$ cat src/rtl/mem_fill_wb_unit.sv
// Line-fill sequencer with a small write-back buffer between L2 and main memory.
// Fills that match a queued victim are forwarded from the buffer without a memory read.
module mem_fill_wb_unit #(
    parameter int unsigned MEM_LATENCY = 10,
    parameter int unsigned WB_DEPTH    = 2,
    parameter int unsigned LINE_ADDR_W = 30
) (
    input  logic                   clk,
    input  logic                   reset,
    input  logic                   fill_req,
    input  logic [LINE_ADDR_W-1:0] fill_addr,
    output logic                   fill_done,
    output logic [31:0]            fill_data,
    output logic                   busy,
    input  logic                   wb_valid,
    input  logic [LINE_ADDR_W-1:0] wb_addr,
    input  logic [31:0]            wb_data,
    output logic                   wb_ready,
    output logic [31:0]            mem_rd_address,
    input  logic [31:0]            mem_rd_data,
    output logic                   mem_wr_en,
    output logic [31:0]            mem_wr_address,
    output logic [31:0]            mem_wr_data
);

    localparam int unsigned PTR_W = (WB_DEPTH > 1) ? $clog2(WB_DEPTH) : 1;
    localparam int unsigned CNT_W = $clog2(WB_DEPTH + 1);

    localparam logic [1:0] IDLE   = 2'd0;
    localparam logic [1:0] LOOKUP = 2'd1;
    localparam logic [1:0] FILL   = 2'd2;
    localparam logic [1:0] WRITE  = 2'd3;

    localparam logic [3:0]       LAT_M1   = 4'(MEM_LATENCY - 1);
    localparam logic [PTR_W-1:0] PTR_LAST = PTR_W'(WB_DEPTH - 1);
    localparam logic [CNT_W-1:0] CNT_FULL = CNT_W'(WB_DEPTH);

    logic [1:0]             state;
    logic [3:0]             cnt;
    logic [LINE_ADDR_W-1:0] req_addr;
    logic [LINE_ADDR_W-1:0] wb_addr_q [WB_DEPTH];
    logic [31:0]            wb_data_q [WB_DEPTH];
    logic [WB_DEPTH-1:0]    wb_vld_q;
    logic [PTR_W-1:0]       head;
    logic [PTR_W-1:0]       tail;
    logic [CNT_W-1:0]       count;

    logic        full;
    logic        push;
    logic        pop;
    logic        hit;
    logic [31:0] hit_data;

    function automatic logic [PTR_W-1:0] ptr_next(input logic [PTR_W-1:0] p);
        return (p == PTR_LAST) ? '0 : p + 1'b1;
    endfunction

    assign full           = (count == CNT_FULL);
    assign wb_ready       = !reset && !full;
    assign push           = wb_valid && wb_ready;
    assign pop            = (state == WRITE) && (cnt == '0);
    assign mem_wr_en      = pop;
    assign mem_wr_address = 32'({wb_addr_q[head], 2'b00});
    assign mem_wr_data    = wb_data_q[head];
    assign busy           = (state != IDLE);

    // Walk oldest to youngest so the last match (youngest copy) wins.
    always_comb begin
        hit      = 1'b0;
        hit_data = '0;
        for (int unsigned i = 0; i < WB_DEPTH; i++) begin
            if (wb_vld_q[head + PTR_W'(i)] && (wb_addr_q[head + PTR_W'(i)] == req_addr)) begin
                hit      = 1'b1;
                hit_data = wb_data_q[head + PTR_W'(i)];
            end
        end
    end

    always_ff @(posedge clk) begin
        if (reset) begin
            state          <= IDLE;
            cnt            <= '0;
            req_addr       <= '0;
            fill_done      <= 1'b0;
            fill_data      <= '0;
            mem_rd_address <= '0;
            wb_vld_q       <= '0;
            head           <= '0;
            tail           <= '0;
            count          <= '0;
            for (int i = 0; i < int'(WB_DEPTH); i++) begin
                wb_addr_q[i] <= '0;
                wb_data_q[i] <= '0;
            end
        end else begin
            fill_done <= 1'b0;
            case (state)
                IDLE: begin
                    if (full) begin
                        state <= WRITE;
                        cnt   <= LAT_M1;
                    end else if (fill_req && !fill_done) begin
                        state          <= LOOKUP;
                        req_addr       <= fill_addr;
                        mem_rd_address <= 32'({fill_addr, 2'b00});
                    end else if (count != '0) begin
                        state <= WRITE;
                        cnt   <= LAT_M1;
                    end
                end
                LOOKUP: begin
                    if (hit) begin
                        fill_data <= hit_data;
                        fill_done <= 1'b1;
                        state     <= IDLE;
                    end else begin
                        state <= FILL;
                        cnt   <= LAT_M1;
                    end
                end
                FILL: begin
                    if (cnt == '0) begin
                        fill_data <= mem_rd_data;
                        fill_done <= 1'b1;
                        state     <= IDLE;
                    end else begin
                        cnt <= cnt - 1'b1;
                    end
                end
                WRITE: begin
                    if (cnt == '0) begin
                        state <= IDLE;
                    end else begin
                        cnt <= cnt - 1'b1;
                    end
                end
                default: state <= IDLE;
            endcase

            if (push) begin
                wb_addr_q[tail] <= wb_addr;
                wb_data_q[tail] <= wb_data;
                wb_vld_q[tail]  <= 1'b1;
                tail            <= ptr_next(tail);
            end
            if (pop) begin
                wb_vld_q[head] <= 1'b0;
                head           <= ptr_next(head);
            end
            case ({push, pop})
                2'b10:   count <= count + 1'b1;
                2'b01:   count <= count - 1'b1;
                default: count <= count;
            endcase
        end
    end

endmodule
$ cat config.mk
export PLATFORM = asap7
export DESIGN_NAME = mem_fill_wb_unit
export DESIGN_NICKNAME = d
export VERILOG_FILES = /design/src/rtl/mem_fill_wb_unit.sv
export SDC_FILE = /design/constraint.sdc
export NUM_CORES = 1
export LEC_CHECK = 0
export ABC_AREA = 1
export BUFFER_PORTS_ARGS = -buffer_cell BUFx2_ASAP7_75t_R
export CAP_MARGIN = 5
export CORE_AREA = 1 1 25.4 25.6
export CORNER = WC
export CTS_CLUSTER_DIAMETER = 20
export DETAILED_ROUTE_END_ITERATION = 6
export DIE_AREA = 0 0 26.4 26.6
export SLEW_MARGIN = 20
export SYNTH_ARGS = -nofsm -noshare
export SYNTH_HDL_FRONTEND = slang
export SYNTH_SLANG_ARGS = --single-unit
$ cat constraint.sdc
# times in ps, capacitances in fF
create_clock -name clk -period 550 [get_ports clk]
set_input_delay 82.5 -clock clk [delete_from_list [all_inputs] [get_ports clk]]
set_output_delay 82.5 -clock clk [all_outputs]
set_load 5 [all_outputs]
$ cat asap7_excerpts/config.mk
# From asap7/config.mk (excerpt)
# A value set with ?= is a default, which the design's own settings replace.
export DONT_USE_CELLS          = *x1p*_ASAP7* *xp*_ASAP7*
export DONT_USE_CELLS          += SDF* ICG*
export PLACE_DENSITY ?= 0.60
export MIN_ROUTING_LAYER       ?= M2
export MIN_CLK_ROUTING_LAYER   ?= M4
export MAX_ROUTING_LAYER       ?= M7
$ cat asap7_excerpts/tech.lef
# From asap7/lef/asap7_tech_1x_201209.lef (excerpt)
LAYER M2
  TYPE ROUTING ;
  DIRECTION HORIZONTAL ;
  WIDTH 0.018 ;
  PITCH 0.045 0.036 ;
END M2
LAYER M3
  TYPE ROUTING ;
  DIRECTION VERTICAL ;
  PITCH 0.036 ;
  WIDTH 0.018 ;
END M3
LAYER M4
  TYPE ROUTING ;
  DIRECTION HORIZONTAL ;
  PITCH 0.048 ;
  WIDTH 0.024 ;
END M4
LAYER M5
  TYPE ROUTING ;
  DIRECTION VERTICAL ;
  PITCH 0.048 ;
  WIDTH 0.024 ;
END M5
LAYER M6
  TYPE ROUTING ;
  DIRECTION HORIZONTAL ;
  PITCH 0.064 ;
  WIDTH 0.032 ;
END M6
LAYER M7
  TYPE ROUTING ;
  DIRECTION VERTICAL ;
  PITCH 0.064 ;
  WIDTH 0.032 ;
  TYPE ROUTING ;
  DIRECTION VERTICAL ;
END M7
# From asap7/lef/asap7sc7p5t_28_R_1x_220121a.lef (excerpt)
SITE asap7sc7p5t
  CLASS CORE ;
  SIZE 0.054 BY 0.270 ;
END asap7sc7p5t
$ cat asap7_excerpts/setRC.tcl
# From asap7/setRC.tcl (excerpt)
# kohm/um and fF/um, for estimates until the routed wires are extracted.
set_layer_rc -layer M2 -resistance 4.62311E-02 -capacitance 1.84542E-01
set_layer_rc -layer M3 -resistance 3.63251E-02 -capacitance 1.53955E-01
set_layer_rc -layer M4 -resistance 2.03083E-02 -capacitance 1.89434E-01
set_layer_rc -layer M5 -resistance 1.93005E-02 -capacitance 1.71593E-01
set_layer_rc -layer M6 -resistance 1.18619E-02 -capacitance 1.76146E-01
set_layer_rc -layer M7 -resistance 1.25311E-02 -capacitance 1.47030E-01
set_wire_rc -signal -resistance 3.23151E-02 -capacitance 1.73323E-01
set_wire_rc -clock -resistance 5.13971E-02 -capacitance 1.44549E-01
$ cat asap7_excerpts/cells.lib
/* An excerpt, not the whole library; the values are those that the flow read. Cells: for some kinds
   of gate, the type with the most total area after synthesis of run 1. Some cells of the worst
   setup path after synthesis of run 1 are included. Some of that path's arcs have their delay
   table, with only the index points near the path's slews and loads. Further tables are examples,
   with their first few index points only. Units and nominal conditions, the same in each file, are
   given once. Everything else is left out. */
/* asap7/lib/NLDM/asap7sc7p5t_AO_RVT_SS_nldm_211120.lib.gz */
library (asap7sc7p5t_AO_RVT_SS_nldm_211120) {
  delay_model : table_lookup;
  capacitive_load_unit (1,ff);
  leakage_power_unit : "1pW";
  time_unit : "1ps";
  voltage_unit : "1V";
  nom_temperature : 100;
  nom_voltage : 0.63;
  operating_conditions (PVT_0P63V_100C) {
    process : 1;
    temperature : 100;
    voltage : 0.63;
  }
  lu_table_template (delay_template_7x7_x1) {
    variable_1 : input_net_transition;
    variable_2 : total_output_net_capacitance;
  }
  cell (AOI21x1_ASAP7_75t_R) {
    area : 0.11664;
    pin (Y) {
      direction : output;
      function : "(!A1 * !B) + (!A2 * !B)";
      timing () {
        related_pin : "A2";
        timing_sense : negative_unate;
        timing_type : combinational;
        cell_fall (delay_template_7x7_x1) {
          index_1 ("20, 40, 80");
          index_2 ("0.72, 1.44, 2.88");
          values ( \
            "14.7071, 18.0327, 24.4116", \
            "18.6395, 22.541, 29.6529", \
            "24.4208, 29.4276, 37.9724" \
          );
        }
      }
    }
    pin (A1) {
      direction : input;
      capacitance : 1.02945;
    }
    pin (A2) {
      direction : input;
      capacitance : 0.885352;
    }
    pin (B) {
      direction : input;
      capacitance : 1.06635;
    }
  }
}
/* asap7/lib/NLDM/asap7sc7p5t_INVBUF_RVT_SS_nldm_220122.lib.gz */
library (asap7sc7p5t_INVBUF_RVT_SS_nldm_211120) {
  lu_table_template (delay_template_7x7_x1) {
    variable_1 : input_net_transition;
    variable_2 : total_output_net_capacitance;
  }
  cell (BUFx4f_ASAP7_75t_R) {
    area : 0.11664;
    pin (Y) {
      direction : output;
      function : "A";
      timing () {
        related_pin : "A";
        timing_sense : positive_unate;
        timing_type : combinational;
        cell_fall (delay_template_7x7_x1) {
          index_1 ("5, 10, 20, 40");
          index_2 ("2.88, 5.76, 11.52, 23.04");
          values ( \
            "26.1504, 30.6915, 38.5073, 52.9436", \
            "27.8293, 32.3854, 40.1994, 54.6388", \
            "31.4615, 36.0107, 43.8242, 58.2815", \
            "38.3985, 42.9951, 50.8029, 65.0973" \
          );
        }
      }
    }
    pin (A) {
      direction : input;
      capacitance : 0.948612;
    }
  }
  cell (INVx1_ASAP7_75t_R) {
    area : 0.04374;
    pin (Y) {
      direction : output;
      function : "!A";
      timing () {
        related_pin : "A";
        timing_sense : negative_unate;
        timing_type : combinational;
        cell_fall (delay_template_7x7_x1) {
          index_1 ("40, 80, 160");
          index_2 ("0.72, 1.44");
          values ( \
            "17.9629, 23.5335", \
            "24.2246, 32.2549", \
            "32.7812, 43.8698" \
          );
        }
      }
    }
    pin (A) {
      direction : input;
      capacitance : 0.578766;
    }
  }
}
/* asap7/lib/NLDM/asap7sc7p5t_OA_RVT_SS_nldm_211120.lib.gz */
library (asap7sc7p5t_OA_RVT_SS_nldm_211120) {
  lu_table_template (delay_template_7x7_x1) {
    variable_1 : input_net_transition;
    variable_2 : total_output_net_capacitance;
  }
  cell (OAI21x1_ASAP7_75t_R) {
    area : 0.11664;
    pin (Y) {
      direction : output;
      function : "(!A1 * !A2) + (!B)";
      timing () {
        related_pin : "A2";
        timing_sense : negative_unate;
        timing_type : combinational;
        cell_rise (delay_template_7x7_x1) {
          index_1 ("5, 10, 20, 40");
          index_2 ("0.72, 1.44");
          values ( \
            "15.0176, 19.6374", \
            "16.3733, 20.9956", \
            "18.913, 23.5581", \
            "23.016, 28.2691" \
          );
        }
      }
    }
    pin (A1) {
      direction : input;
      capacitance : 1.02824;
    }
    pin (A2) {
      direction : input;
      capacitance : 0.874367;
    }
    pin (B) {
      direction : input;
      capacitance : 1.16756;
    }
  }
}
/* asap7/lib/NLDM/asap7sc7p5t_SEQ_RVT_SS_nldm_220123.lib */
library (asap7sc7p5t_SEQ_RVT_SS_nldm_220123) {
  lu_table_template (delay_template_7x7) {
    variable_1 : input_net_transition;
    variable_2 : total_output_net_capacitance;
  }
  power_lut_template (passive_power_template_7x1) {
    variable_1 : input_transition_time;
  }
  cell (DFFHQNx1_ASAP7_75t_R) {
    area : 0.2916;
    leakage_power () {
      value : 3148.24;
    }
    pin (QN) {
      direction : output;
      function : "IQN";
      timing () {
        related_pin : "CLK";
        timing_sense : non_unate;
        timing_type : rising_edge;
        cell_fall (delay_template_7x7) {
          index_1 ("5, 10");
          index_2 ("0.72, 1.44");
          values ( \
            "68.9433, 77.2515", \
            "70.7562, 79.0601" \
          );
        }
      }
    }
    pin (CLK) {
      direction : input;
      capacitance : 0.446638;
      internal_power () {
        when : "(!D * !QN)";
        fall_power (passive_power_template_7x1) {
          index_1 ("5, 10");
          values ( \
            "0.451302, 0.449199" \
          );
        }
      }
    }
    pin (D) {
      direction : input;
      capacitance : 0.524726;
    }
    ff (IQN,IQNN) {
      clocked_on : "CLK";
      next_state : "!D";
    }
  }
}
/* asap7/lib/NLDM/asap7sc7p5t_SIMPLE_RVT_SS_nldm_211120.lib.gz */
library (asap7sc7p5t_SIMPLE_RVT_SS_nldm_211120) {
  lu_table_template (delay_template_7x7_x1) {
    variable_1 : input_net_transition;
    variable_2 : total_output_net_capacitance;
  }
  cell (NAND2x1_ASAP7_75t_R) {
    area : 0.08748;
    leakage_power () {
      value : 1019.9;
    }
    pin (Y) {
      direction : output;
      function : "(!A) + (!B)";
      timing () {
        related_pin : "B";
        timing_sense : negative_unate;
        timing_type : combinational;
        cell_fall (delay_template_7x7_x1) {
          index_1 ("10, 20, 40, 80");
          index_2 ("0.72, 1.44, 2.88");
          values ( \
            "10.6959, 13.9157, 20.2713", \
            "13.6523, 17.3212, 23.6727", \
            "17.6222, 22.6604, 30.5918", \
            "22.5577, 29.4689, 40.4363" \
          );
        }
      }
    }
    pin (A) {
      direction : input;
      capacitance : 0.924899;
    }
    pin (B) {
      direction : input;
      capacitance : 0.924444;
    }
  }
  cell (NOR2x1_ASAP7_75t_R) {
    area : 0.08748;
    leakage_power () {
      value : 1352.53;
    }
    pin (Y) {
      direction : output;
      function : "(!A * !B)";
      timing () {
        related_pin : "B";
        timing_sense : negative_unate;
        timing_type : combinational;
        cell_fall (delay_template_7x7_x1) {
          index_1 ("20, 40");
          index_2 ("0.72, 1.44, 2.88");
          values ( \
            "15.4593, 19.281, 26.4083", \
            "20.5977, 25.8017, 33.9297" \
          );
        }
      }
    }
    pin (A) {
      direction : input;
      capacitance : 0.940205;
    }
    pin (B) {
      direction : input;
      capacitance : 0.955654;
    }
  }
}
## After elaboration in Yosys (flattened, before gate mapping)

Memory sizes are Yosys's and may differ from the RTL's. A register that Yosys moved wholly into a read port is not among the register bits.
Cells that the tools add are included.

| word-level totals | value |
|---|---|
| RAM bits | 124 |
| word-level logic and storage cells | 116 |
| memories kept | 2 |
| register bits | 75 |

| operators by class | value |
|---|---|
| reductions and logical operators | 24 |
| equality and inequality tests | 16 |
| $add $sub $neg | 5 |
| multiplexer cells | 51 |
| bitwise logic cells | 4 |
| order comparisons | 5 |

Memory list:

| memory | words | bits a word | read ports | clocked after Yosys merged registers in | wr ports | RTL line | RTL |
|---|---|---|---|---|---|---|---|
| wb_data_q | 2 | 32 | 2 | 1 | 2 | 42 | `logic [31:0] wb_data_q [WB_DEPTH];` |
| wb_addr_q | 2 | 30 | 2 | 1 | 2 | 41 | `logic [LINE_ADDR_W-1:0] wb_addr_q [WB_DEPTH];` |

Operators with widths:

| cell | number |
|---|---|
| $mux W32 | 5 |
| $pmux W32 S2 | 1 |
| $eq A30 B30 Y1 | 2 |
| $reduce_or A32 Y1 | 1 |
| $mux W30 | 1 |
| $reduce_or A30 Y1 | 1 |
| $mux W1 | 25 |
| $mux W4 | 5 |
| $mux W2 | 8 |
| $pmux W4 S3 | 1 |
| $eq A2 B2 Y1 const B | 4 |
| $logic_and A1 B1 Y1 | 8 |
| $ne A2 B2 Y1 const B | 4 |
| $reduce_bool A2 Y1 | 4 |
| $lt A1 B2 Y1 const B | 3 |
| $ne A3 B3 Y1 const B | 2 |
| $pmux W2 S3 | 1 |
| $reduce_and A3 Y1 | 2 |
| $eq A2 B1 Y1 const B | 2 |
| $logic_not A4 Y1 | 1 |
| $ne A4 B4 Y1 const B | 1 |
| $pmux W2 S2 | 1 |
| $reduce_and A4 Y1 | 1 |
| $sub A4 B1 Y4 const B | 1 |
| other kinds (15) | 20 |

## Depth between registers and ports, before layout

Gate-level depths: netlist of run 1.

| logic depth | value |
|---|---|
| depth in word-level cells | 9 |
| depth in mapped cells | 18 |
| mapped depth without buffers | 14 |

## Least setup slack after synthesis of run 1

No wires, ideal clock.

| timing path | value |
|---|---|
| kind | register to register |
| start point | register head |
| end point | register fill_data[0] |
| arrival time | 537.0 ps |
| setup slack | -16.5 ps |
| clock period less this slack | 566.5 ps |
| stages on the path, launching flop included | 19 |
| buffers on the path | 5 |
| cell sequence | DFFHQNx1 -> BUFx6f -> BUFx12f -> BUFx4f -> NAND2x1 -> INVx1 -> OAI21x1 -> NAND2x1 -> NAND2x1 -> NOR2x1 -> NAND2x1 -> NOR2x1 -> NAND2x1 -> AOI21x1 -> BUFx6f -> BUFx12f -> OAI21x1 -> NOR2x1 -> NOR2x2 |

| between the ends | value |
|---|---|
| longest elaborated chain between the ends | 7 |
| elaborated cells on any way between the ends | 18 |
| classes of those cells | add/sub (1); eq/ne (2); mux (10); reduce/logical (3); memory (2) |

Ends and longest elaborated chain:

| what | RTL line | RTL |
|---|---|---|
| from (decl) | 44 | `logic [PTR_W-1:0] head;` |
| from (signal assigned) | 148 | `head <= ptr_next(head);` |
| $add A1 B1 Y1 / $mux W1 (equally long branches) | 72, 74 |  |
| $mem_v2 Z2 W30 / $mux W1 (equally long branches) | - |  |
| $eq A30 B30 Y1 (tied with other cells) | 72 | `if (wb_vld_q[head + PTR_W'(i)] && (wb_addr_q[head + PTR_W'(i)] == req_addr)) begin` |
| $logic_and A1 B1 Y1 (tied with other cells) | 72 |  |
| $mux W32 / $mux W1 (equally long branches) | 72 |  |
| $mux W32 / $ne A2 B2 Y1 (equally long branches) | - |  |
| $pmux W32 S2 / $reduce_and A3 Y1 (equally long branches) | - |  |
| to (signal assigned) | 113 | `fill_data <= hit_data;` |
| to (signal assigned) | 123 | `fill_data <= mem_rd_data;` |
| to (decl) | 13 | `output logic [31:0] fill_data,` |

Parallel ways exist; a longest one is shown, timed or not. The select of a mux whose other input is x is not followed.
A chain may end at the register's enable or synchronous reset.

## Worst setup path in the final report of run 1

| timing path | value |
|---|---|
| start point | register head |
| end point | register fill_data[19] |

Same word-level chain as after synthesis.

## Cells and area after synthesis of run 1, for the excerpt's cell types

Cells by type:

| cell | number | total area (um^2) |
|---|---|---|
| DFFHQNx1 | 200 | 58.320 |
| NAND2x1 | 394 | 34.467 |
| NOR2x1 | 333 | 29.131 |
| OAI21x1 | 201 | 23.445 |
| AOI21x1 | 142 | 16.563 |
| INVx1 | 282 | 12.335 |
| BUFx4f | 7 | 0.816 |
| types not in the excerpt (19) | 637 | 61.017 |
| all cells | 2196 | 236.094 |

## Worst setup path after synthesis of run 1, arc by arc

No wires, ideal clock.

| start of the path | value |
|---|---|
| kind | register to register |
| clock arrival at the launching flip-flop | 0.0 ps |

Arcs:

| cell | arc | edge in and out | slew at the input (ps) | load (fF) | cell delay (ps) |
|---|---|---|---|---|---|
| DFFHQNx1 | CLK -> QN | rise -> fall | 0.0 | 1.12 | 71.7 |
| BUFx6f | A -> Y | fall -> fall | 35.8 | 5.36 | 37.2 |
| BUFx12f | A -> Y | fall -> fall | 16.8 | 9.11 | 30.0 |
| BUFx4f | A -> Y | fall -> fall | 15.8 | 5.80 | 34.5 |
| NAND2x1 | A -> Y | fall -> rise | 21.7 | 1.60 | 26.8 |
| INVx1 | A -> Y | rise -> fall | 43.3 | 0.87 | 19.7 |
| OAI21x1 | A2 -> Y | fall -> rise | 20.0 | 0.92 | 20.2 |
| NAND2x1 | B -> Y | rise -> fall | 28.3 | 0.92 | 16.5 |
| NAND2x1 | B -> Y | fall -> rise | 17.9 | 0.96 | 18.4 |
| NOR2x1 | B -> Y | rise -> fall | 25.1 | 0.92 | 17.9 |
| NAND2x1 | B -> Y | fall -> rise | 19.8 | 0.91 | 18.8 |
| NOR2x1 | A -> Y | rise -> fall | 27.2 | 4.47 | 38.8 |
| NAND2x1 | A -> Y | fall -> rise | 53.3 | 0.89 | 31.6 |
| AOI21x1 | A2 -> Y | rise -> fall | 33.3 | 1.12 | 19.4 |
| BUFx6f | A -> Y | fall -> fall | 23.0 | 13.68 | 40.7 |
| BUFx12f | A -> Y | fall -> fall | 30.1 | 8.72 | 34.3 |
| OAI21x1 | A2 -> Y | fall -> rise | 15.8 | 0.96 | 19.4 |
| NOR2x1 | B -> Y | rise -> fall | 31.9 | 1.92 | 25.7 |
| NOR2x2 | B -> Y | fall -> rise | 31.3 | 0.52 | 15.4 |

| end of the path | value |
|---|---|
| arrival time | 537.0 ps |
| required time | 520.5 ps |
| setup slack | -16.5 ps |

==> out/results.ini, run 1 <==
[sta]
max_freq_mhz=1530
worst_slew_pin_slew_ps=238
hold_viol=0
relSlewSlack_pct=25.6
min_period_ps=655
setup_ws_ps=-105
timing.final.crit_share_pct=119
setup_viol=89
fin_hold_ws_ps=6.21
skew_ps=12.6
rsz0062_at_grt=yes
slew_violations=0

[floorplanning]
die_x_um=26.4
rows=90
start_util_pct=39.9
die_h_um=26.6
die_area_um2=702
io_pins=260
core-area_um2=592

[worst_setup_path]
timing.rr.start=head
path_delay_family=simple AND/OR/NAND/NOR gates
crit_path_cell_trace=BUFx12f > BUFx4 > BUFx2 > NAND2x1 > AOI21x1 > NOR2x1 > NOR2x1 > NAND2x1 > NOR2x1 > NAND2x1 > NOR2x2 > NOR2x1 > OAI21x1 > BUFx6f > BUFx6f > OAI21x1 > NOR2x2
start_kind=register
cpMostUsedCell=NOR2x1
crit_buf_inv=5
regToRegSetupSlack_ps=-105
path_class=register to register
cp_slowest_cell=DFFHQNx3
arrival_ps=767
crit_required_ps=662
worst_r2r_endpoint=fill_data[19]
max_stage_delay_ps=135
reg2reg_depth=17
cp-end-kind=register
path_max_fanout=7

[worst_hold_path]
holdPathStages=2
min_to=wb_addr_q[1][12]
hp-class=primary input to register
min_from=wb_addr[12]

[grt]
grt_max_degree=64
grt_pass1_vias=17800
track_usage_pct=11.1
grt_pass1_wl_um=9690
grt.overflow.total=0

[synthesis]
synth_comb_area_leader=simple AND/OR/NAND/NOR gates
ys_types=26
synth_xor_area_share_pct=0
synth.ff_latch_count=200
async_flop_share_pct=0
yosys.area_share.simple_pct=31.3
syn_inst=2196
syn_area_um2=236
syn_avg_cell_area_um2=0.108
yosys_warnings=1
ys_seq_area_share_pct=24.7
synthAdderAreaFrac_pct=0
dominantRegCellSynth=DFFHQNx1
synth_compound_area_share_pct=29.1

[layout]
nets=2698
fill_cells=3187
antenna_cells=0
fin_util_pct=48.9
final_layout_size_suffix_gt1_share_pct=35.5
area_growth_pct=22.6

[routing]
drt_wl_total_um=6570
wl_per_cell_um=2.38
first_pass_iters=4
antenna_left=0
vias=19500
drtIter0Drc=265
dr_wl_m4_um=624
drc=0
m2Wirelength_um=2660
vias_per_cell=7.07
wl_m3_um=3080

[power_and_ir_drop]
p_leak_uw=4.21
ir_worst_vdd_uv=2990
power_density_nw_per_um2=7200

[outcome]
violations=setup timing
status=finished, violations left

[clock_network]
cts_tree=built
cts_buffers=17
cts.sinks=200
clkSlewWorstSetupHoldPaths_ps=23
htree_levels=4
cts.root.buffer_cell=BUFx8
clockBufferDepth=2
insertion_delay_ps=125

[placement]
portBuffers=255
place_hpwl_um=4880
place_congestion=0.600
pre_cts_slack_ps=-105

[job]
drv_cap=0

-- how the worst max path moves through the flow --
stage	to	startpoint	cells past startpoint	slack, ps
after global placement	fill_data[28]	head	15	-98
after global routing	fill_data[7]	head	17	-118
after CTS	fill_data[22]	head	16	-90
after detailed placement	fill_data[28]	head	15	-105
final	fill_data[19]	head	17	-105
after floorplan	fill_data[0]	head	18	-7
-- cell usage after synthesis, drive strengths merged (6+ instances only) --
| library cell | n | share of area [%] |
|---|---|---|
| DFFHQN | 200 | 25 |
| AO32 | 124 | 6.1 |
| BUF | 286 | 9.6 |
| NOR2 | 362 | 14 |
| OAI21 | 201 | 9.9 |
| NAND3 | 6 | 0.41 |
| AND2 | 45 | 1.7 |
| AO21 | 34 | 1.3 |
| NAND2 | 394 | 15 |
| INV | 284 | 5.3 |
| OA21 | 103 | 4.5 |
| AOI21 | 142 | 7.0 |
-- layer usage --
layer | up-vias | track usage, % | part of all wire (%)
M7 | - | 0 | 0
M6 | 0 | 0 | 0
M5 | 0 | 2.58 | 3.1
M4 | 189 | 3.33 | 9.5
M3 | 1128 | 21.7 | 47
M2 | 10600 | 26.4 | 40
M1 | 7649 | - | -
-- worst register-to-register path, stage by stage (launching register included) --
cell and delay [ps]:
DFFHQNx3 135, BUFx12f 48, BUFx4 55, BUFx2 34, NAND2x1 21, AOI21x1 20
NOR2x1 22, NOR2x1 30, NAND2x1 25, NOR2x1 21, NAND2x1 27, NOR2x2 32
NOR2x1 24, OAI21x1 27, BUFx6f 38, BUFx6f 32, OAI21x1 34, NOR2x2 21
-- registers in the layout, indices dropped and copies added (netlist names), named ones only --
signal and flops:
fill_data 32, head 1, mem_rd_address 30, count 2, state 2, wb_vld_q 2
wb_data_q 64, wb_addr_q 60, fill_done 1, cnt 4, tail 1
-- cells by family after synthesis --
| logic type | Yosys count |
|---|---|
| and+or+nand+nor | 816 |
| AOI/OAI and AO/OA | 609 |
| buffers and inverters | 570 |
| DFF | 200 |
| other | 1 |
-- cell usage in the layout (no fill, tap or decap), types with 6 or more instances in the layout --
cell      instances
NAND2x1         376
BUFx24            6
BUFx3            62
AOI21x1         142
BUFx16f          17
NAND2x2          18
DFFHQNx1        197
AO32x1          124
NAND3x1           6
BUFx12f          27
INVx2            30
INVx1           250
NOR2x2           42
NOR2x1          320
BUFx2           473
BUFx4f            9
OAI21x1         201
BUFx6f           59
AND2x2           41
AO21x1           34
OA21x2          103
-- layout make-up --
cell class	instances	area [um2]	area share [%]
tie	4	0.175	0.0604
tap	180	5.25	1.81
multi-input combinational	1425	145	49.9
sequential	200	58.4	20.2
timing repair buffer	638	57.8	20.0
inverter	284	13.0	4.51
clock buffer	24	8.14	2.81
clock inverter	8	2.19	0.755
-- power by group --
group	switching [uW]	leakage, uW	internal [uW]
sequential	38.4	0.535	447
clock	159	0.199	265
combinational	715	3.48	456
-- stage by stage --
step	area (um2)	setup TNS, ps	power [uW]	instances
floorplan	237	-170	1380	2199
global placement	259	-3386	1580	2589
detailed placement	259	-3603	1590	2589
CTS	280	-4691	2040	2731
global route	290	-6660	2160	2763
finish	290	-5038	2080	2763
-- timing repair --
action,4_1_cts,5_1_grt
hold buffers,91,0
setup buffers,17,25
hold endpoints to repair,150,0
gates resized for setup,83,191
pin swaps,0,17
endpoints found under the setup margin,95,101
gates cloned,2,8
Power figures use the tool's default switching activity.
==> run 2: changes to the inputs <==
CORE_AREA = 1 1 22.9 23.1   (was 1 1 25.4 25.6)
DIE_AREA = 0 0 23.9 24.1   (was 0 0 26.4 26.6)
PLACE_DENSITY = 0.75   (was not set)
==> run 2 against run 1 <==
Compared with the run above:
- highest routed layer is now M7
- core utilization up 9.3 points
- largest power group unchanged
- worst hold slack better by 3.7 ps
- flip-flop and latch count unchanged
- the flow still finishes with violations (setup timing)
- first-iteration DRC count down 5.7%
- die area down 18%
- routed wire length down 5.4%
- critical path type unchanged
- cell area down 3.7%
- via count down 1.1%
- global-route usage up 2.0 points
- non-clock buffer count down 48
- fmax up 1.6%
==> out/results.ini, run 2 (synthesis results as in run 1) <==
[sta]
timing.final.crit_share_pct=117  ; -1.9 points
skew_ps=10.2  ; -2.35 ps
setup_viol=84  ; -5.6%
slew_violations=0  ; unchanged
worst_slew_pin_slew_ps=230  ; -8.43 ps
hold_viol=0  ; unchanged
fin_tns_setup_ps=-4731  ; +306 ps
relSlewSlack_pct=28.2  ; +2.6 points
setup_ws_ps=-94.5  ; +10.2 ps
min_period_ps=644  ; -10.2 ps
rsz0062_at_grt=yes
max_freq_mhz=1550  ; +1.6%

[floorplanning]
die_h_um=24.1  ; -9.4%
rows=81  ; -10%
start_util_pct=49.4  ; +9.5 points
core-area_um2=478  ; -19%
io_pins=260  ; unchanged
die_area_um2=576  ; -18%
die_x_um=23.9  ; -9.5%

[routing]
first_pass_iters=4  ; unchanged
drtIter0Drc=250  ; -5.7%
wl_per_cell_um=2.30  ; -3.2%
vias=19300  ; -1.1%
drc=0  ; unchanged
antenna_left=0  ; unchanged
vias_per_cell=7.16  ; +1.3%
drt_wl_total_um=6210  ; -5.4%

[layout]
antenna_cells=0  ; unchanged
final_layout_size_suffix_gt1_share_pct=33.2  ; -2.3 points
top_register=wb_data_q
final_cells=2698  ; -2.4%
area_growth_pct=18.1
top_regs=wb_data_q x64, wb_addr_q x60, fill_data x32
mostFrequentLayoutCells=BUFx2, NAND2x1, NOR2x1
nets=2651  ; -1.7%
largest_reg_flops=64  ; unchanged
final_common_cell=BUFx2

[clock_network]
insertion_delay_ps=123  ; -3 ps
cts_tree=built
htree_levels=4  ; unchanged
clockBufferDepth=2  ; unchanged
cts.sinks=200  ; unchanged
cts.root.buffer_cell=BUFx8
clkSlewWorstSetupHoldPaths_ps=24  ; +2 ps
cts_buffers=17  ; unchanged

[power_and_ir_drop]
ir_worst_vdd_uv=5270  ; +76%
seq_power_share_pct=24.7  ; +1.4 points
p_clk_share_pct=18.1  ; -2.2 points
p_comb_share_pct=57.2  ; +0.9 points
power.total_uw=1960  ; -6.0%
p_switching_uw=908  ; -0.41%
switching_share_pct=46.4  ; +2.6 points
p_leak_uw=3.83  ; -9.0%
p_int_uw=1050  ; -10%
power_density_nw_per_um2=7030  ; -2.4%

[worst_setup_path]
crit_end=fill_data[21]
cpMostUsedCell=NAND2x1
cp_slowest_cell=DFFHQNx3
worst_r2r_endpoint=fill_data[21]
crit_path_cell_trace=BUFx3 > INVx4 > BUFx12f > NAND2x1 > AOI21x1 > INVx1 > NAND2x1 > NOR2x1 > NAND2x1 > NOR2x1 > NAND2x1 > AOI21x1 > BUFx10 > OAI21x1 > NOR2x1 > NOR2x2
regToRegSetupSlack_ps=-94  ; +10 ps
arrival_ps=742  ; -25 ps
max_stage_delay_ps=124  ; -11 ps
start_kind=register
path_class=register to register
crit_required_ps=648  ; -15 ps
reg2reg_depth=16  ; -1
path_max_fanout=21  ; +14
cp-end-kind=register

[grt]
grt_pass1_vias=17800  ; +0.062%
grt_pass1_wl_um=9440  ; -2.6%
track_usage_pct=13.0  ; +2.0 points
grt.overflow.total=0  ; unchanged
grt_max_degree=65  ; +1.6%

[placement]
place_inst=2554  ; -1.4%
place_hpwl_um=4640  ; -4.9%
place_congestion=0.616  ; +2.6%
portBuffers=255  ; unchanged

[outcome]
status=finished, violations left
violations=setup timing

[job]
drv_cap=0  ; unchanged

[worst_hold_path]
hp-class=primary input to register

[run 2: changes by cell type in the layout (fill, tap and decap cells not counted), moves of 8 or more]
cell     previous run  this run
BUFx4f              9         1
BUFx3              62        37
BUFx2             473       495
BUFx12f            27        12
INVx2              30        14
INVx1             250       267
BUFx6f             59        35
[run 2: worst min path at each step]
stage	from	to	slack, ps	cells after the start
2_1_floorplan	cnt[2]	cnt[2]	97	3
3_3_place_gp	wb_data_q[1][21]	wb_data_q[1][21]	99	2
3_5_place_dp	wb_data_q[1][1]	wb_data_q[1][1]	100	2
4_1_cts	wb_addr[26]	wb_addr_q[0][26]	0.3	2
5_1_grt	reset	cnt[0]	3	2
6_report	reset	cnt[2]	10	2
[run 2: power by group through the flow]
stage	Combinational [uW]	Sequential (uW)	Clock, uW
global route	1170	488	368
finish	1120	484	354
CTS	1110	484	356
detailed placement	1080	497	0
floorplan	883	494	0
global placement	1060	496	0
[run 2: timing repair]
action,in CTS,in global routing
hold buffers,89,3
setup buffers,14,0
hold endpoints to repair,147,6
gates resized for setup,80,34
gates cloned,6,0
pin swaps,9,0
setup endpoints to repair,95,100
[run 2: layout make-up]
type                       count  area (um2)
multi-input combinational   1425         144
timing repair buffer         590        49.2
clock inverter                15        4.33
fill                        2485         200
timing repair inverter         1      0.0583
inverter                     284        12.8
sequential                   200        58.4
clock buffer                  17        5.31
tie                            4       0.175
tap                          162        4.72
[run 2: per-layer routing]
layer  global-route usage, %  routed length, um  vias to the layer above
M1                         -                  -                     7555
M2                      29.7               2230                    10300
M3                      26.5               3050                     1266
M4                      4.38                751                      179
M5                      2.98                183                        4
M6                         0                  3                        2
M7                         0                  2                        -
[run 2: metrics by stage]
stage                     utilization, %  instance area (um2)  hold slack (ps)  setup slack [ps]
after floorplan                        -                  237             96.5             -6.60
final                               58.3                  279             9.87             -94.5
after detailed placement            53.7                  257             99.8             -89.0
after global routing                58.3                  279             3.09              -110
after global placement              53.6                  256             98.7             -81.1
after CTS                           58.1                  278            0.255             -76.3
[run 2: critical path: cells and delay by family (launching register included)]
family	cells	cell delay, ps
AO/OA/AOI/OAI	3	93
AND/OR/NAND/NOR	8	201
flip-flops	1	124
buffers and inverters	5	179
==> run 3: changes to the inputs <==
CAP_MARGIN = not set   (was 5)
CTS_CLUSTER_SIZE = 20   (was not set)
PLACE_DENSITY = 0.72   (was 0.75)
clock period = 603 ps   (was 550 ps; I/O delays follow)
==> run 3 against run 2 <==
Compared with the run above:
- the flow still finishes with violations (setup timing)
- combinational power down 11%
- sequential share of layout area rose by 0.81 points
- clock power decreased by 9.0%
- largest power group unchanged
==> out/results.ini, run 3 (synthesis results as in run 1) <==
[placement]
place_hpwl_um=4500  ; -3.0%
portBuffers=255  ; unchanged
place_congestion=0.605  ; -1.7%
pre_cts_slack_ps=-41.7  ; +47.3 ps
place_inst=2484  ; -2.7%

[power_and_ir_drop]
power.total_uw=1770  ; -9.8%
p_leak_uw=3.70  ; -3.6%
ir_worst_vdd_uv=4360  ; -17%
power_density_nw_per_um2=6580  ; -6.3%

[layout]
largest_reg_flops=64  ; unchanged
multi_input_area_um2=143  ; -0.45%
nets=2527  ; -4.7%
top_register=wb_data_q
fin_util_pct=56.1  ; -2.2 points
area_growth_pct=13.6
mostFrequentLayoutCells=NAND2x1, BUFx2, NOR2x1
final_layout_size_suffix_gt1_share_pct=28.9  ; -4.3 points
seq_area_um2=58.4  ; unchanged
fill_cells=2507  ; +0.89%
final_cells=2574  ; -4.6%
top_regs=wb_data_q x64, wb_addr_q x60, fill_data x32
antenna_cells=0  ; unchanged
final_common_cell=NAND2x1

[clock_network]
cts_tree=built
cts_buffers=17  ; unchanged
cts.root.buffer_cell=BUFx8
clkSlewWorstSetupHoldPaths_ps=24  ; about the same
insertion_delay_ps=125  ; +3 ps
htree_levels=4  ; unchanged
cts.sinks=200  ; unchanged
clockBufferDepth=2  ; unchanged

[grt]
grt_pass1_vias=16900  ; -5.3%
track_usage_pct=12.2  ; -0.81 points
grt.overflow.total=0  ; unchanged
grt_max_degree=65  ; unchanged
grt_pass1_wl_um=8880  ; -5.9%

[outcome]
status=finished, violations left
violations=setup timing

[routing]
drc=0  ; unchanged
drtIter0Drc=365  ; +46%
dr_wl_m4_um=712  ; -5.2%
first_pass_iters=4  ; unchanged
wl_per_cell_um=2.32  ; +0.89%
vias=18800  ; -2.8%
wl_m3_um=2950  ; -3.1%
vias_per_cell=7.30  ; +1.9%
m2Wirelength_um=2150  ; -3.5%
antenna_left=0  ; unchanged
drt_wl_total_um=5980  ; -3.8%

[sta]
hold_viol=0  ; unchanged
setup_ws_ps=-35.9  ; +58.6 ps
timing.final.crit_share_pct=106  ; -11 points
rsz0062_at_grt=yes
skew_ps=14.6  ; +4.40 ps
min_period_ps=639  ; -5.61 ps
relSlewSlack_pct=26.7  ; -1.5 points
worst_slew_pin_slew_ps=235  ; +4.95 ps
max_freq_mhz=1570  ; +0.88%
slew_violations=0  ; unchanged
fin_hold_ws_ps=7.04  ; -2.83 ps
setup_viol=38  ; -55%

[floorplanning]
die_x_um=23.9  ; unchanged
die_area_um2=576  ; unchanged
core-area_um2=478  ; unchanged
io_pins=260  ; unchanged
die_h_um=24.1  ; unchanged
rows=81  ; unchanged
start_util_pct=49.4  ; unchanged

[worst_setup_path]
start_kind=register
crit_required_ps=702  ; +55 ps
arrival_ps=738  ; -4 ps
cp-end-kind=register
path_class=register to register
path_max_fanout=21  ; unchanged

[worst_hold_path]
hp-class=primary input to register

[job]
drv_cap=0  ; unchanged

[run 3: report_power, final]
| group | total [uW] | internal [uW] | switching, uW |
|---|---|---|---|
| combinational | 992 | 371 | 617 |
| sequential | 453 | 408 | 45.1 |
| clock | 322 | 177 | 144 |
[run 3: worst max-delay path: stages (launching register included)]
cell	delay (ps)
DFFHQNx3	112
BUFx6f	42
INVx4	23
BUFx4f	41
NAND2x1	18
AOI21x1	43
NOR2x1	37
NAND2x1	28
NOR2x1	21
NAND2x1	28
NOR2x2	31
NAND2x1	24
AOI21x1	25
BUFx10	50
OAI21x1	29
NOR2x1	33
NOR2x2	16
[run 3: final timing paths]
path	from	slack (ps)	endpoint	cells after the start
worst min-delay path	wb_addr[5]	7	wb_addr_q[1][5]	2
worst max register to register	head	-36	fill_data[24]	16
worst max-delay path	head	-36	fill_data[24]	16
worst min register to register	cnt[2]	100	cnt[2]	3
[run 3: final cells by class]
cell class	instances	area share, %
flip-flops and latches	200	21.8
multi-input cells	1425	53.3
clock inverters	12	1.01
tie cells	4	0.0652
well taps	162	1.76
repair buffers	467	15.2
clock buffers	20	2.20
inverters	284	4.71
[run 3: stage by stage]
step                      setup TNS, ps  instance area, um2
after floorplan                       0                 236
after global placement            -1120                 251
after detailed placement          -1253                 251
after CTS                          -996                 262
after global routing              -1784                 268
final                             -1086                 268
[run 3: per-layer routing]
layer	share of wire, %	vias to the layer above	track usage [%]
M5	2.8	0	2.90
M7	0	-	0
M3	49	1179	24.5
M1	-	7307	-
M6	0	0	0
M2	36	10100	28.4
M4	12	164	3.89
[run 3: what timing repair did]
item                       in CTS  in global routing
cloned                          0                  4
setup endpoints to repair      55                 56
gates resized for setup        32                 42
setup buffers                   2                 18
hold buffers                    7                 25
hold endpoints to repair        7                 28
pin swaps                       0                  4
